--- config.mk ---
export PLATFORM = asap7
export DESIGN_NAME = mem_arbiter
export DESIGN_NICKNAME = d
export VERILOG_FILES = /design/src/rtl/mem_arbiter_pkg.sv /design/src/rtl/mem_arbiter_age_counter.sv /design/src/rtl/mem_arbiter.sv
export SDC_FILE = /design/constraint.sdc
export NUM_CORES = 1
export LEC_CHECK = 0
export BUFFER_PORTS_ARGS = -buffer_cell BUFx3_ASAP7_75t_R
export CORE_MARGIN = 1.5
export CORE_UTILIZATION = 35
export CORNER = BC
export CTS_CLUSTER_DIAMETER = 50
export DETAILED_ROUTE_END_ITERATION = 8
export PLACE_DENSITY_LB_ADDON = 0.05
export SLEW_MARGIN = 0
export SYNTH_ARGS = -nofsm -noshare
export SYNTH_HDL_FRONTEND = slang
export SYNTH_HIERARCHICAL = 1
export SYNTH_MINIMUM_KEEP_SIZE = 0
export SYNTH_SLANG_ARGS = --single-unit
--- constraint.sdc ---
# times in ps, capacitances in fF
create_clock -name clk -period 200 [get_ports clk]
set_clock_uncertainty 10 [all_clocks]
set_input_delay 20 -clock clk [delete_from_list [all_inputs] [get_ports clk]]
set_output_delay 20 -clock clk [all_outputs]
set_load 0.5 [all_outputs]
--- src/rtl/mem_arbiter_pkg.sv ---
// Shared definitions for the two-port memory arbiter: FSM state encoding,
// default port widths and the fetch-starvation threshold.
package mem_arbiter_pkg;

    localparam int unsigned DEF_ADDR_W   = 32;
    localparam int unsigned DEF_DATA_W   = 32;
    localparam int unsigned DEF_MAX_WAIT = 4;

    // Width of the fetch age counter; MAX_WAIT must fit in it (1..15).
    localparam int unsigned AGE_W = 4;

    typedef enum logic [1:0] {
        IDLE    = 2'd0,
        IF_BUSY = 2'd1,
        LS_BUSY = 2'd2
    } arb_state_e;

endpackage

--- src/rtl/mem_arbiter_age_counter.sv ---
// Saturating fetch age counter: counts the idle cycles a fetch request has
// been passed over, so the arbiter can force a fetch grant after MAX_WAIT.
module arb_age_counter
    import mem_arbiter_pkg::*;
#(
    parameter int unsigned MAX_WAIT = DEF_MAX_WAIT
) (
    input  logic             clk,
    input  logic             reset,
    input  logic             inc,
    input  logic             clr,
    output logic [AGE_W-1:0] count
);

    localparam logic [AGE_W-1:0] AGE_LIMIT = AGE_W'(MAX_WAIT);

    logic [AGE_W-1:0] r_count;

    // Clear wins over increment; increment stops at the starvation limit.
    always_ff @(posedge clk or negedge reset) begin
        if (!reset) begin
            r_count <= '0;
        end else if (clr) begin
            r_count <= '0;
        end else if (inc && (r_count < AGE_LIMIT)) begin
            r_count <= r_count + 1'b1;
        end
    end

    assign count = r_count;

endmodule

--- src/rtl/mem_arbiter.sv ---
// Arbiter sharing one single-port memory between an instruction-fetch port
// and a load-store port. One transaction outstanding at a time; load-store
// has priority unless the fetch has been starved for MAX_WAIT idle cycles.
module mem_arbiter
    import mem_arbiter_pkg::*;
#(
    parameter int unsigned ADDR_W   = DEF_ADDR_W,
    parameter int unsigned DATA_W   = DEF_DATA_W,
    parameter int unsigned MAX_WAIT = DEF_MAX_WAIT
) (
    input  logic                clk,
    input  logic                reset,
    // instruction fetch port
    input  logic                if_req,
    input  logic [ADDR_W-1:0]   if_addr,
    output logic                if_gnt,
    output logic                if_rvalid,
    output logic [DATA_W-1:0]   if_rdata,
    // load-store port
    input  logic                ls_req,
    input  logic                ls_we,
    input  logic [ADDR_W-1:0]   ls_addr,
    input  logic [DATA_W-1:0]   ls_wdata,
    input  logic [DATA_W/8-1:0] ls_be,
    output logic                ls_gnt,
    output logic                ls_rvalid,
    output logic [DATA_W-1:0]   ls_rdata,
    // shared memory port
    output logic                mem_req,
    output logic                mem_we,
    output logic [ADDR_W-1:0]   mem_addr,
    output logic [DATA_W-1:0]   mem_wdata,
    output logic [DATA_W/8-1:0] mem_be,
    input  logic                mem_ready,
    input  logic [DATA_W-1:0]   mem_rdata
);

    localparam int unsigned      BE_W      = DATA_W / 8;
    localparam logic [AGE_W-1:0] AGE_LIMIT = AGE_W'(MAX_WAIT);

    arb_state_e       r_state;
    arb_state_e       w_state_next;
    logic [AGE_W-1:0] w_age;
    logic             w_if_wins;
    logic             w_ls_wins;
    logic             w_if_gnt;
    logic             w_ls_gnt;
    logic             w_busy;
    logic             w_done;
    logic             w_age_inc;

    logic [ADDR_W-1:0] r_addr;
    logic              r_we;
    logic [DATA_W-1:0] r_wdata;
    logic [BE_W-1:0]   r_be;
    logic              r_if_rvalid;
    logic              r_ls_rvalid;
    logic [DATA_W-1:0] r_if_rdata;
    logic [DATA_W-1:0] r_ls_rdata;

    assign w_busy = (r_state != IDLE);
    assign w_done = w_busy && mem_ready;

    // FSM state register
    always_ff @(posedge clk or negedge reset) begin
        if (!reset) begin
            r_state <= IDLE;
        end else begin
            r_state <= w_state_next;
        end
    end

    // Arbitration, grants and next state; grants exist only while idle
    always_comb begin
        w_state_next = r_state;
        w_if_gnt     = 1'b0;
        w_ls_gnt     = 1'b0;
        w_if_wins    = if_req && (!ls_req || (w_age >= AGE_LIMIT));
        w_ls_wins    = ls_req && !w_if_wins;
        case (r_state)
            IDLE: begin
                w_if_gnt = w_if_wins;
                w_ls_gnt = w_ls_wins;
                if (w_if_wins) begin
                    w_state_next = IF_BUSY;
                end else if (w_ls_wins) begin
                    w_state_next = LS_BUSY;
                end
            end
            IF_BUSY, LS_BUSY: begin
                if (mem_ready) begin
                    w_state_next = IDLE;
                end
            end
            default: w_state_next = IDLE;
        endcase
    end

    // Grants are forced low while reset is held so every output reads 0.
    assign if_gnt = w_if_gnt & reset;
    assign ls_gnt = w_ls_gnt & reset;

    // Fetch loses an idle cycle whenever it asks and is not granted.
    assign w_age_inc = (r_state == IDLE) && if_req && !w_if_gnt;

    arb_age_counter #(
        .MAX_WAIT (MAX_WAIT)
    ) u_age (
        .clk   (clk),
        .reset (reset),
        .inc   (w_age_inc),
        .clr   (w_if_gnt),
        .count (w_age)
    );

    // Capture the winner's request fields on the grant edge
    always_ff @(posedge clk or negedge reset) begin
        if (!reset) begin
            r_addr  <= '0;
            r_we    <= 1'b0;
            r_wdata <= '0;
            r_be    <= '0;
        end else if (w_if_gnt) begin
            r_addr  <= if_addr;
            r_we    <= 1'b0;
            r_wdata <= '0;
            r_be    <= '1;
        end else if (w_ls_gnt) begin
            r_addr  <= ls_addr;
            r_we    <= ls_we;
            r_wdata <= ls_wdata;
            r_be    <= ls_be;
        end
    end

    // Completion pulses and read data, routed to whichever port owned the memory
    always_ff @(posedge clk or negedge reset) begin
        if (!reset) begin
            r_if_rvalid <= 1'b0;
            r_ls_rvalid <= 1'b0;
            r_if_rdata  <= '0;
            r_ls_rdata  <= '0;
        end else begin
            r_if_rvalid <= w_done && (r_state == IF_BUSY);
            r_ls_rvalid <= w_done && (r_state == LS_BUSY);
            if (w_done && (r_state == IF_BUSY)) begin
                r_if_rdata <= mem_rdata;
            end
            if (w_done && (r_state == LS_BUSY)) begin
                r_ls_rdata <= mem_rdata;
            end
        end
    end

    // Memory request follows the busy state, so it drops as soon as reset hits;
    // the request fields are zeroed whenever no request is presented.
    assign mem_req   = w_busy;
    assign mem_we    = w_busy ? r_we    : 1'b0;
    assign mem_addr  = w_busy ? r_addr  : '0;
    assign mem_wdata = w_busy ? r_wdata : '0;
    assign mem_be    = w_busy ? r_be    : '0;

    assign if_rvalid = r_if_rvalid;
    assign if_rdata  = r_if_rdata;
    assign ls_rvalid = r_ls_rvalid;
    assign ls_rdata  = r_ls_rdata;

endmodule
==> results of run 1 <==
## cell type report
cell class	count	area share (%)
timing repair buffer	890	39.9
sequential	141	28.5
multi-input combinational	368	21.0
tie	141	3.29
clock buffer	25	2.61
inverter	104	2.49
tap	122	1.90
clock inverter	7	0.303
## metrics by stage
step | hold WS [ps] | setup WS (ps) | area (um2) | util (%) | TNS (ps)
after floorplan | -6.90 | 0.179 | 105 | - | 0
after global placement | 24.5 | 7.83 | 133 | 48.0 | 0
after detailed placement | 24.8 | 7.58 | 133 | 48.0 | 0
after CTS | -42.2 | -32.4 | 159 | 57.4 | -2206
after global routing | -15.7 | -38.9 | 188 | 67.9 | -3882
final | -12.2 | -31.6 | 188 | 67.9 | -2990
## final timing paths
check / slack (ps) / cells past startpoint / startpoint / end
max: -32 / 5 / r_state[0] / mem_wdata[30]
min: -12 / 5 / ls_addr[31] / r_addr[31]
max reg2reg: -20 / 9 / r_state[0] / r_addr[22]
min reg2reg: 30 / 1 / r_addr[26] / r_addr[26]
max in group asynchronous: 124 / 4 / reset / ls_rdata[2]
min in group asynchronous: 8 / 4 / reset / r_state[1]
## flip-flops by register name, summed over array words and instances, names as in the netlist
signal,flops
if_rvalid,1
u_age/count,4
r_state,2
r_we,1
r_be,4
r_wdata,32
ls_rvalid,1
ls_rdata,32
if_rdata,32
r_addr,32
## placed cells by master, fill, tap and decap left out, types with 5 or more instances in the layout
cell / instances
AND2x2: 12
AND2x4: 18
AO21x1: 65
AO22x1: 26
AOI21x1: 33
AOI22x1: 32
BUFx10: 18
BUFx12f: 13
BUFx2: 549
BUFx3: 289
BUFx6f: 32
BUFx8: 5
DFFASRHQNx1: 141
INVx1: 100
NAND2x1: 41
NOR2x1: 94
NOR2x2: 19
OA211x2: 6
TIEHIx1: 141
## metal layers
| layer | GRT usage, % | up-vias |
|---|---|---|
| M3 | 16.5 | 622 |
| M6 | 0 | 0 |
| M4 | 4.19 | 167 |
| M5 | 3.49 | 0 |
| M7 | 0 | - |
| M2 | 18.1 | 5468 |
| M1 | - | 3964 |
## logic make-up after synthesis
family / Yosys count / synth area share, %
AND/OR/NAND/NOR: 196 / 17.9
AO/OA/AOI/OAI: 171 / 19.6
buffers and inverters: 147 / 8.24
flip-flops: 141 / 54.0
other: 2 / 0.0883
XOR/XNOR: 1 / 0.162
## tightest hold or removal path, stage by stage
cell and delay [ps]:
BUFx2 11, BUFx3 11, BUFx2 12, NAND2x1 9, AOI22x1 8
## where the power goes
group          total (mW)  switching (mW)  internal (mW)
Clock                1.14           0.445          0.697
Sequential           2.25           0.417           1.83
Combinational        4.13            1.69           2.44
## repair_timing
action                     CTS  global route
hold buffers               247           301
setup buffers                6            15
pin swaps                    2             8
hold endpoints to repair   279           194
cloned                       2            14
gates resized for setup     33            79
setup endpoints to repair   72           146
==> metrics.md, run 1 <==
| Metric | Value |
|---|---|
| Pre-antenna DRT Iters | `4` |
| Via/cell ratio | `5.68` |
| Post-synthesis sequential area ratio | `~54%` |
| Multi-input gate area | `39.4 um2` |
| Max IR drop VDD | `12,400 uV` |
| Final worst slack | `-31.6 ps` |
| WL/cell | `1.87 um` |
| Detail Placement HPWL | `between 1500 and 2000 um` |
| IO Count | `276` |
| Final Critical Period | `roughly 230 ps` |
| Achievable frequency | `roughly 4.3 GHz` |
| Tcrit/Tclk final | `116%` |
| Post-synthesis cell type count | `33` |
| Worst hold path class | `input pin to flip-flop` |
| Core area | `about 280 um2` |
| Maximum clock insertion buffer count | `2` |
| Remaining DRCs | `0` |
| Register Area | `roughly 53 um2` |
| Grt ovf | `0` |
| # H-tree levels | `4` |
| Overall Power | `between 7 and 8 mW` |
| Total track usage | `8.56%` |
| Share of layout cells above drive strength 1 | `59.1%` |
| Die area | `393 um2` |
| Post-synth ARST share | `100%` |
| Top cells by area, synth | `DFFASRHQNx1 (54%), NOR2x1 (9.9%), AO21x1 (5.8%)` |
| Leak | `101 nW` |
| Cell accounting for the most synthesized area | `DFFASRHQNx1` |
| Final wirelength | `around 3400 um` |
| Hold slack | `-12.2 ps` |
| DIE HEIGHT | `a little under 20 um` |
| Vias in the first global route | `between 8,000 and 9,000` |
| DRT M2 WL | `between 1000 and 1500 um` |
| Initial Util | `35.8%` |
| Clock Pin Slew Worst Setup and Hold Paths | `~13 ps` |
| Starting DRT DRC Count | `~260` |
| CP Data Required Time | `roughly 170 ps` |
| Placed cells | `approximately 1,200` |
| Share of the synthesized area in the top cell type | `between 50 and 60%` |
| Setup Crit Path Kind | `flip-flop to output port` |
| Filler cells | `roughly 1,400` |
| Worst skew pair latency | `roughly 62 ps` |
| Final Max Tran Viols | `0` |
| Yosys warning total | `33` |
| Ys flop type | `DFFASRHQNx1` |
| First-pass GRT wire length | `around 4300 um` |
| Failing checks | `hold timing, setup timing` |
| Bufs and invs on worst path | `3` |
| Via count | `10,200` |
| Most frequent cell after synthesis | `DFFASRHQNx1` |
| CTS tree | `built` |
| Mapped Avg Cell Area | `approximately 0.15 um2` |
| Critical Path AT | `slightly above 200 ps` |
| Cell count after synthesis | `658` |
| Crit-path cells | `AND2x4 > INVx6 > BUFx6f > AND2x2 > BUFx3` |
| Max FO, Critical Path | `7` |
| Startpoint types | `flip-flop` |
| IO Port Bufs | `~280` |
| CTS sink count | `around 140` |
| Final ANT Viol Nets | `0` |
| Slowest CP cell | `DFFASRHQNx1` |
| Layout area overhead | `89.5%` |
| RSZ-0062 raised after global routing | `yes` |
| Final Hold Fails | `9` |
| Root Driver | `BUFx4` |
| Slew @ Worst Pin | `roughly 140 ps` |
| ANT cells | `0` |
| M3 routed WL | `1620 um` |
| Top layer in use | `M5` |
| Gp weighted congestion | `about 0.53` |
| Rows | `61` |
| CTS buffer count | `17` |
| Power Density | `roughly 40,000 nW/um2` |
| Final setup viols | `between 100 and 150` |
| Top delay family on crit path | `flip-flops` |
| Crit end category | `output port` |
| Critical Path Max Stage Delay | `53 ps` |
| Max_slew headroom | `between 50% and 60%` |
| Mapped Area | `99.0 um2` |
| M4 wire len | `352 um` |
| Final std cells w/o fill | `about 1,800` |
| Status | `complete, but fails checks` |
| Die X-Extent | `~20 um` |
| Max Cap Violations | `0` |
| Largest net degree at the start of global routing | `49` |
| Synth Register Bits | `141` |
| Post-synth top cells | `DFFASRHQNx1 (141), NOR2x1 (112), INVx1 (100), AO21x1 (66), NAND2x1 (41)` |
| Final nets | `~1,800` |
No activity file was read; power rests on OpenSTA's default activity.
==> run 2: changes to the inputs <==
BUFFER_PORTS_ARGS = unset   (was -buffer_cell BUFx3_ASAP7_75t_R)
DONT_BUFFER_PORTS = 1   (was unset)
SKIP_CTS_REPAIR_TIMING = 1   (was unset)
==> run 2 against run 1 <==
Flip-flop and latch count stayed put. Sequential share of layout area is 11 points higher. Clock-buffer cell count decreased by 6. Total power shrank 20%. Via count fell by 27%. Combinational power is 33% lower. The flow still finishes with violations (hold timing, setup timing). Wire length down 20%. Design area decreased by 28%. Non-clock buffer count shrank 646. Highest routed layer unchanged. Largest cell class is now flip-flops and latches. Largest power group unchanged. First-iteration DRC count decreased by 24%.
==> metrics.md, run 2 (synthesis results as in run 1) <==
| Metric | Value |
|---|---|
| Final ANT Viol Nets | `0 (unchanged)` |
| Pre-antenna DRT Iters | `4 (unchanged)` |
| CTS sink count | `141 (unchanged)` |
| Critical Path AT | `200 ps (was 202 ps)` |
| Leak | `63.0 nW (was 101 nW)` |
| Crit end category | `output port (unchanged)` |
| Die area | `393 um2 (unchanged)` |
| CP Data Required Time | `170 ps (about the same)` |
| Rows | `61 (unchanged)` |
| IO Count | `276 (unchanged)` |
| Max_slew headroom | `27.1% (was 57.1%)` |
| Power Density | `44,800 nW/um2 (was 40,100 nW/um2)` |
| CTS tree | `built (unchanged)` |
| Setup Crit Path Kind | `flip-flop to output port (unchanged)` |
| Total track usage | `7.21% (was 8.56%)` |
| Share of layout cells above drive strength 1 | `33.1% (was 59.1%)` |
| Final Max Tran Viols | `0 (unchanged)` |
| Slew @ Worst Pin | `233 ps (was 137 ps)` |
| Setup TNS | `-1678 ps (was -2990 ps)` |
| Tcrit/Tclk final | `115% (was 116%)` |
| Final Hold Fails | `132 (was 9)` |
| Final worst slack | `-30.0 ps (was -31.6 ps)` |
| Overall Power | `6.03 mW (was 7.52 mW)` |
| Via count | `7,412 (was 10,200)` |
| Startpoint types | `flip-flop (unchanged)` |
| Most frequent cells in the layout | `BUFx2 (193), DFFASRHQNx1 (141), TIEHIx1 (141), INVx1 (100), NOR2x1 (98) (was BUFx2 (549), BUFx3 (289), DFFASRHQNx1 (141), TIEHIx1 (141), INVx1 (100))` |
| Max FO, Critical Path | `28 (was 7)` |
| Worst skew pair latency | `63 ps (was 62 ps)` |
| Detail Placement HPWL | `1800 um (was 1980 um)` |
| IO Port Bufs | `0 (was 275)` |
| Starting DRT DRC Count | `200 (was 262)` |
| Die X-Extent | `19.8 um (unchanged)` |
| Commonest non-fill, non-tap cell in the layout | `BUFx2 (unchanged)` |
| # H-tree levels | `4 (unchanged)` |
| Final wirelength | `2690 um (was 3360 um)` |
| Hold slack | `-50.4 ps (was -12.2 ps)` |
| ANT cells | `0 (unchanged)` |
| Core area | `277 um2 (unchanged)` |
| Layout area overhead | `36.0% (was 89.5%)` |
| WL/cell | `2.33 um (was 1.87 um)` |
| Root Driver | `BUFx4 (unchanged)` |
| Gp weighted congestion | `0.562 (was 0.532)` |
| Maximum clock insertion buffer count | `2 (unchanged)` |
| DIE HEIGHT | `19.8 um (unchanged)` |
| Util after Layout | `48.7% (was 67.9%)` |
| CTS buffer count | `17 (unchanged)` |
| Max Cap Violations | `0 (unchanged)` |
| Final Critical Period | `230 ps (was 232 ps)` |
| Status | `complete, but fails checks (unchanged)` |
| Remaining DRCs | `0 (unchanged)` |
| Initial Util | `35.8% (unchanged)` |
| Via/cell ratio | `6.43 (was 5.68)` |
| Final nets | `1,155 (was 1,801)` |
| Worst hold path class | `input pin to flip-flop (unchanged)` |
| Achievable frequency | `4.35 GHz (was 4.32 GHz)` |
| Max IR drop VDD | `9880 uV (was 12,400 uV)` |
| Largest net degree at the start of global routing | `144 (was 49)` |
| RSZ-0062 raised after global routing | `yes (unchanged)` |
| Grt ovf | `0 (unchanged)` |
| Setup Slack @ Placement | `9.95 ps (was 7.58 ps)` |
| Vias in the first global route | `5,888 (was 8,207)` |
| Final setup viols | `79 (was 133)` |
| First-pass GRT wire length | `3530 um (was 4260 um)` |
| Clock Pin Slew Worst Setup and Hold Paths | `15 ps (was 13 ps)` |
| Failing checks | `hold timing, setup timing (unchanged)` |
==> run 2: cell types whose count changed in the layout (fill, tap and decap cells not counted), sizes merged <==
cell | previous run | this run
BUF | 915 | 263
CKINVDC | 0 | 4
INV | 111 | 113
==> run 2: final timing paths <==
check / start / to / slack (ps) / cells past startpoint
max: r_state[0] / mem_we / -30 / 4
min: ls_addr[28] / r_addr[28] / -50 / 2
max reg2reg: r_state[0] / r_addr[12] / -2 / 7
min reg2reg: r_addr[9] / r_addr[9] / 30 / 1
max in group asynchronous: reset / r_state[0] / 71 / 5
min in group asynchronous: reset / ls_rdata[14] / 0.6 / 4
==> run 2: worst max-delay path: stages, from the launching register on <==
cell and delay [ps]:
DFFASRHQNx1 56, AND2x4 26, INVx4 9, BUFx12f 16
AND2x2 20
==> run 2: power breakdown <==
group | leakage, nW | switching (mW) | total, mW | internal, mW
registers | 16.3 | 0.414 | 2.25 | 1.83
logic | 42.3 | 1.35 | 2.75 | 1.41
clock network | 4.42 | 0.490 | 1.04 | 0.548
total | 63.0 | 2.25 | 6.03 | 3.79
==> run 2: final cells by class <==
cell class                      count  area, um2
Clock buffer                       19       3.62
Clock inverter                     13       2.13
Fill cell                        1387        142
Inverter                          104       4.65
Multi-Input combinational cell    368       38.6
Sequential cell                   141       53.5
Tap cell                          122       3.56
Tie cell                          141       6.17
Timing Repair Buffer              244       22.5
==> run 2: per-stage QoR <==
stage | hold slack, ps | area (um2) | instances
finish | -50.4 | 135 | 1152
floorplan | -6.90 | 105 | 797
global placement | 1.01 | 108 | 894
CTS | -66.9 | 114 | 926
global route | -53.9 | 135 | 1152
detailed placement | 1.21 | 108 | 894
==> run 2: routing by layer <==
layer | routed length [um] | vias to the layer above | GRT usage, % | share of wire (%)
M7 | 0 | - | 0 | 0
M6 | 0 | 0 | 0 | 0
M5 | 182 | 0 | 3.82 | 6.8
M4 | 321 | 167 | 5.11 | 12
M3 | 1210 | 532 | 12.6 | 45
M2 | 975 | 4041 | 14.6 | 36
M1 | - | 2672 | - | -
==> run 3: changes to the inputs <==
CTS_CLUSTER_DIAMETER = unset   (was 50)
PLACE_DENSITY = 0.64   (was unset)
PLACE_DENSITY_LB_ADDON = unset   (was 0.05)
==> run 3 against run 2 <==
Core utilization decreased by 0.50 points. Die area unchanged. Fmax increased by 1.6%. The flow still finishes with violations (hold timing, setup timing). Combinational power decreased by 3%. Design area decreased by 1.0%. Worst hold slack got worse by 3.7 ps.
==> metrics.md, run 3 (synthesis results as in run 1) <==
| Metric | Value |
|---|---|
| Slew @ Worst Pin | `228 ps (was 233 ps)` |
| CTS sink count | `141 (unchanged)` |
| Final wirelength | `2590 um (was 2690 um)` |
| Max FO, Critical Path | `8 (was 28)` |
| # H-tree levels | `4 (unchanged)` |
| Largest net degree at the start of global routing | `144 (unchanged)` |
| CTS buffer count | `17 (unchanged)` |
| Hold depth | `2 (unchanged)` |
| Die X-Extent | `19.8 um (unchanged)` |
| Via count | `7,495 (was 7,412)` |
| DIE HEIGHT | `19.8 um (unchanged)` |
| Maximum clock insertion buffer count | `2 (unchanged)` |
| Final Critical Period | `226 ps (was 230 ps)` |
| First-pass GRT wire length | `3460 um (was 3530 um)` |
| Root Driver | `BUFx4 (unchanged)` |
| WL/cell | `2.26 um (was 2.33 um)` |
| Reg-to-reg endpoint | `r_wdata[26] (was r_addr[12])` |
| Final nets | `1,148 (was 1,155)` |
| CTS tree | `built (unchanged)` |
| Final setup viols | `123 (was 79)` |
| Setup TNS | `-1493 ps (was -1678 ps)` |
| Pre-antenna DRT Iters | `4 (unchanged)` |
| Leak | `62.5 nW (was 63.0 nW)` |
| Starting DRT DRC Count | `140 (was 200)` |
| IO Port Bufs | `0 (unchanged)` |
| Power Density | `45,100 nW/um2 (was 44,800 nW/um2)` |
| Tcrit/Tclk final | `113% (was 115%)` |
| M3 routed WL | `1070 um (was 1210 um)` |
| Die area | `393 um2 (unchanged)` |
| Total track usage | `7.09% (was 7.21%)` |
| Grt ovf | `0 (unchanged)` |
| Achievable frequency | `4.42 GHz (was 4.35 GHz)` |
| Share of layout cells above drive strength 1 | `33.1% (about the same)` |
| Via/cell ratio | `6.55 (was 6.43)` |
| ANT cells | `0 (unchanged)` |
| Comb power frac | `44.4% (was 45.6%)` |
| M4 wire len | `424 um (was 321 um)` |
| IO Count | `276 (unchanged)` |
| Final worst slack | `-26.4 ps (was -30.0 ps)` |
| Worst hold path class | `input pin to flip-flop (unchanged)` |
| Net Sw Frac | `36.9% (was 37.3%)` |
| Most frequent cells in the layout | `BUFx2 (191), DFFASRHQNx1 (141), TIEHIx1 (141), INVx1 (99), NOR2x1 (93) (was BUFx2 (193), DFFASRHQNx1 (141), TIEHIx1 (141), INVx1 (100), NOR2x1 (98))` |
| Filler cells | `1,297 (was 1,387)` |
| Worst Setup SP | `u_age/count[2] (was r_state[0])` |
| Critical Path AT | `196 ps (was 200 ps)` |
| Final Max Tran Viols | `0 (unchanged)` |
| Final ANT Viol Nets | `0 (unchanged)` |
| Vias in the first global route | `5,871 (was 5,888)` |
| Reg power frac | `37.5% (was 37.2%)` |
| Setup Crit Path Kind | `flip-flop to output port (unchanged)` |
| RSZ-0062 raised after global routing | `yes (unchanged)` |
| Max Cap Violations | `0 (unchanged)` |
| Failing checks | `hold timing, setup timing (unchanged)` |
| Crit end category | `output port (unchanged)` |
| Worst skew pair latency | `64 ps (was 63 ps)` |
| R2R setup slack | `-11 ps (was -2 ps)` |
| Util after Layout | `48.2% (was 48.7%)` |
| Detail Placement HPWL | `1740 um (was 1800 um)` |
| Clock Pin Slew Worst Setup and Hold Paths | `15 ps (about the same)` |
| Hold slack | `-54.1 ps (was -50.4 ps)` |
| Core area | `277 um2 (unchanged)` |
| Clock group share of total power | `18.1% (was 17.2%)` |
| DRT M2 WL | `949 um (was 975 um)` |
| Cell-internal power | `3.79 mW (about the same)` |
| Worst R2R Path Depth | `6 (was 7)` |
| Rows | `61 (unchanged)` |
| RR Startpoint | `r_state[0] (unchanged)` |
| Setup Slack @ Placement | `14.1 ps (was 9.95 ps)` |
| Initial Util | `35.8% (unchanged)` |
| Commonest non-fill, non-tap cell in the layout | `BUFx2 (unchanged)` |
| Max_slew headroom | `28.9% (was 27.1%)` |
| Gp weighted congestion | `0.553 (was 0.562)` |
| Final Hold Fails | `135 (was 132)` |
| Layout area overhead | `34.6% (was 36.0%)` |
| Status | `complete, but fails checks (unchanged)` |
| Max IR drop VDD | `12,800 uV (was 9880 uV)` |
| CP Data Required Time | `170 ps (about the same)` |
| CP Capture Point | `ls_gnt (was mem_we)` |
| Startpoint types | `flip-flop (unchanged)` |
| Remaining DRCs | `0 (unchanged)` |
| Sw Pwr | `2.22 mW (was 2.25 mW)` |
-- run 3: changes by cell type in the layout (fill, tap and decap cells not counted), sizes merged --
cell     delta
CKINVDC     -4
INV         -1
BUF         -3
-- run 3: power groups by stage --
stage / sequential (mW) / combinational [mW] / clock [mW]
6_report: 2.26 / 2.67 / 1.09
5_1_grt: 2.28 / 2.81 / 1.14
4_1_cts: 2.22 / 2.13 / 1.11
3_5_place_dp: 2.24 / 2.12 / 0
3_3_place_gp: 2.24 / 2.11 / 0
2_1_floorplan: 2.20 / 1.88 / 0
-- run 3: final cells by class --
type / count / area, um2 / area share, %
inverters: 104 / 4.68 / 3.51
multi-input cells: 368 / 39.8 / 29.9
well taps: 122 / 3.56 / 2.67
clock inverters: 8 / 0.656 / 0.492
flip-flops and latches: 141 / 53.5 / 40.1
tie cells: 141 / 6.17 / 4.63
repair buffers: 237 / 20.4 / 15.3
clock buffers: 23 / 4.49 / 3.37
-- run 3: per-stage QoR --
step           hold slack (ps)  std cells  area, um2  power [mW]
6_report                 -54.1       1144        133        6.01
5_1_grt                  -55.9       1144        133        6.24
4_1_cts                  -69.3        931        113        5.46
3_5_place_dp             0.945        900        108        4.36
3_3_place_gp              1.08        900        108        4.35
2_1_floorplan            -6.90        797        105        4.08
-- run 3: metal layers --
layer | vias to the layer above | track usage (%) | share of wire (%)
M7 | - | 0 | 0
M6 | 0 | 0 | 0
M5 | 2 | 3.51 | 5.4
M4 | 133 | 6.67 | 16
M2 | 4045 | 15.0 | 37
M3 | 658 | 10.7 | 41
M1 | 2657 | - | -
-- run 3: how the worst min path moves through the flow --
stage	from	to	slack, ps
after CTS	reset	if_rdata[14]	-69
after global routing	ls_addr[24]	r_addr[24]	-56
final	if_addr[16]	r_addr[16]	-54
after floorplan	reset	if_rdata[0]	-7
after global placement	reset	ls_rdata[25]	1
after detailed placement	reset	if_rdata[20]	0.9
-- run 3: worst max-delay path: stages (launching register included) --
cell	delay (ps)
DFFASRHQNx1	45
INVx2	12
BUFx3	14
OA21x2	20
NOR3x2	17
AND2x2	20
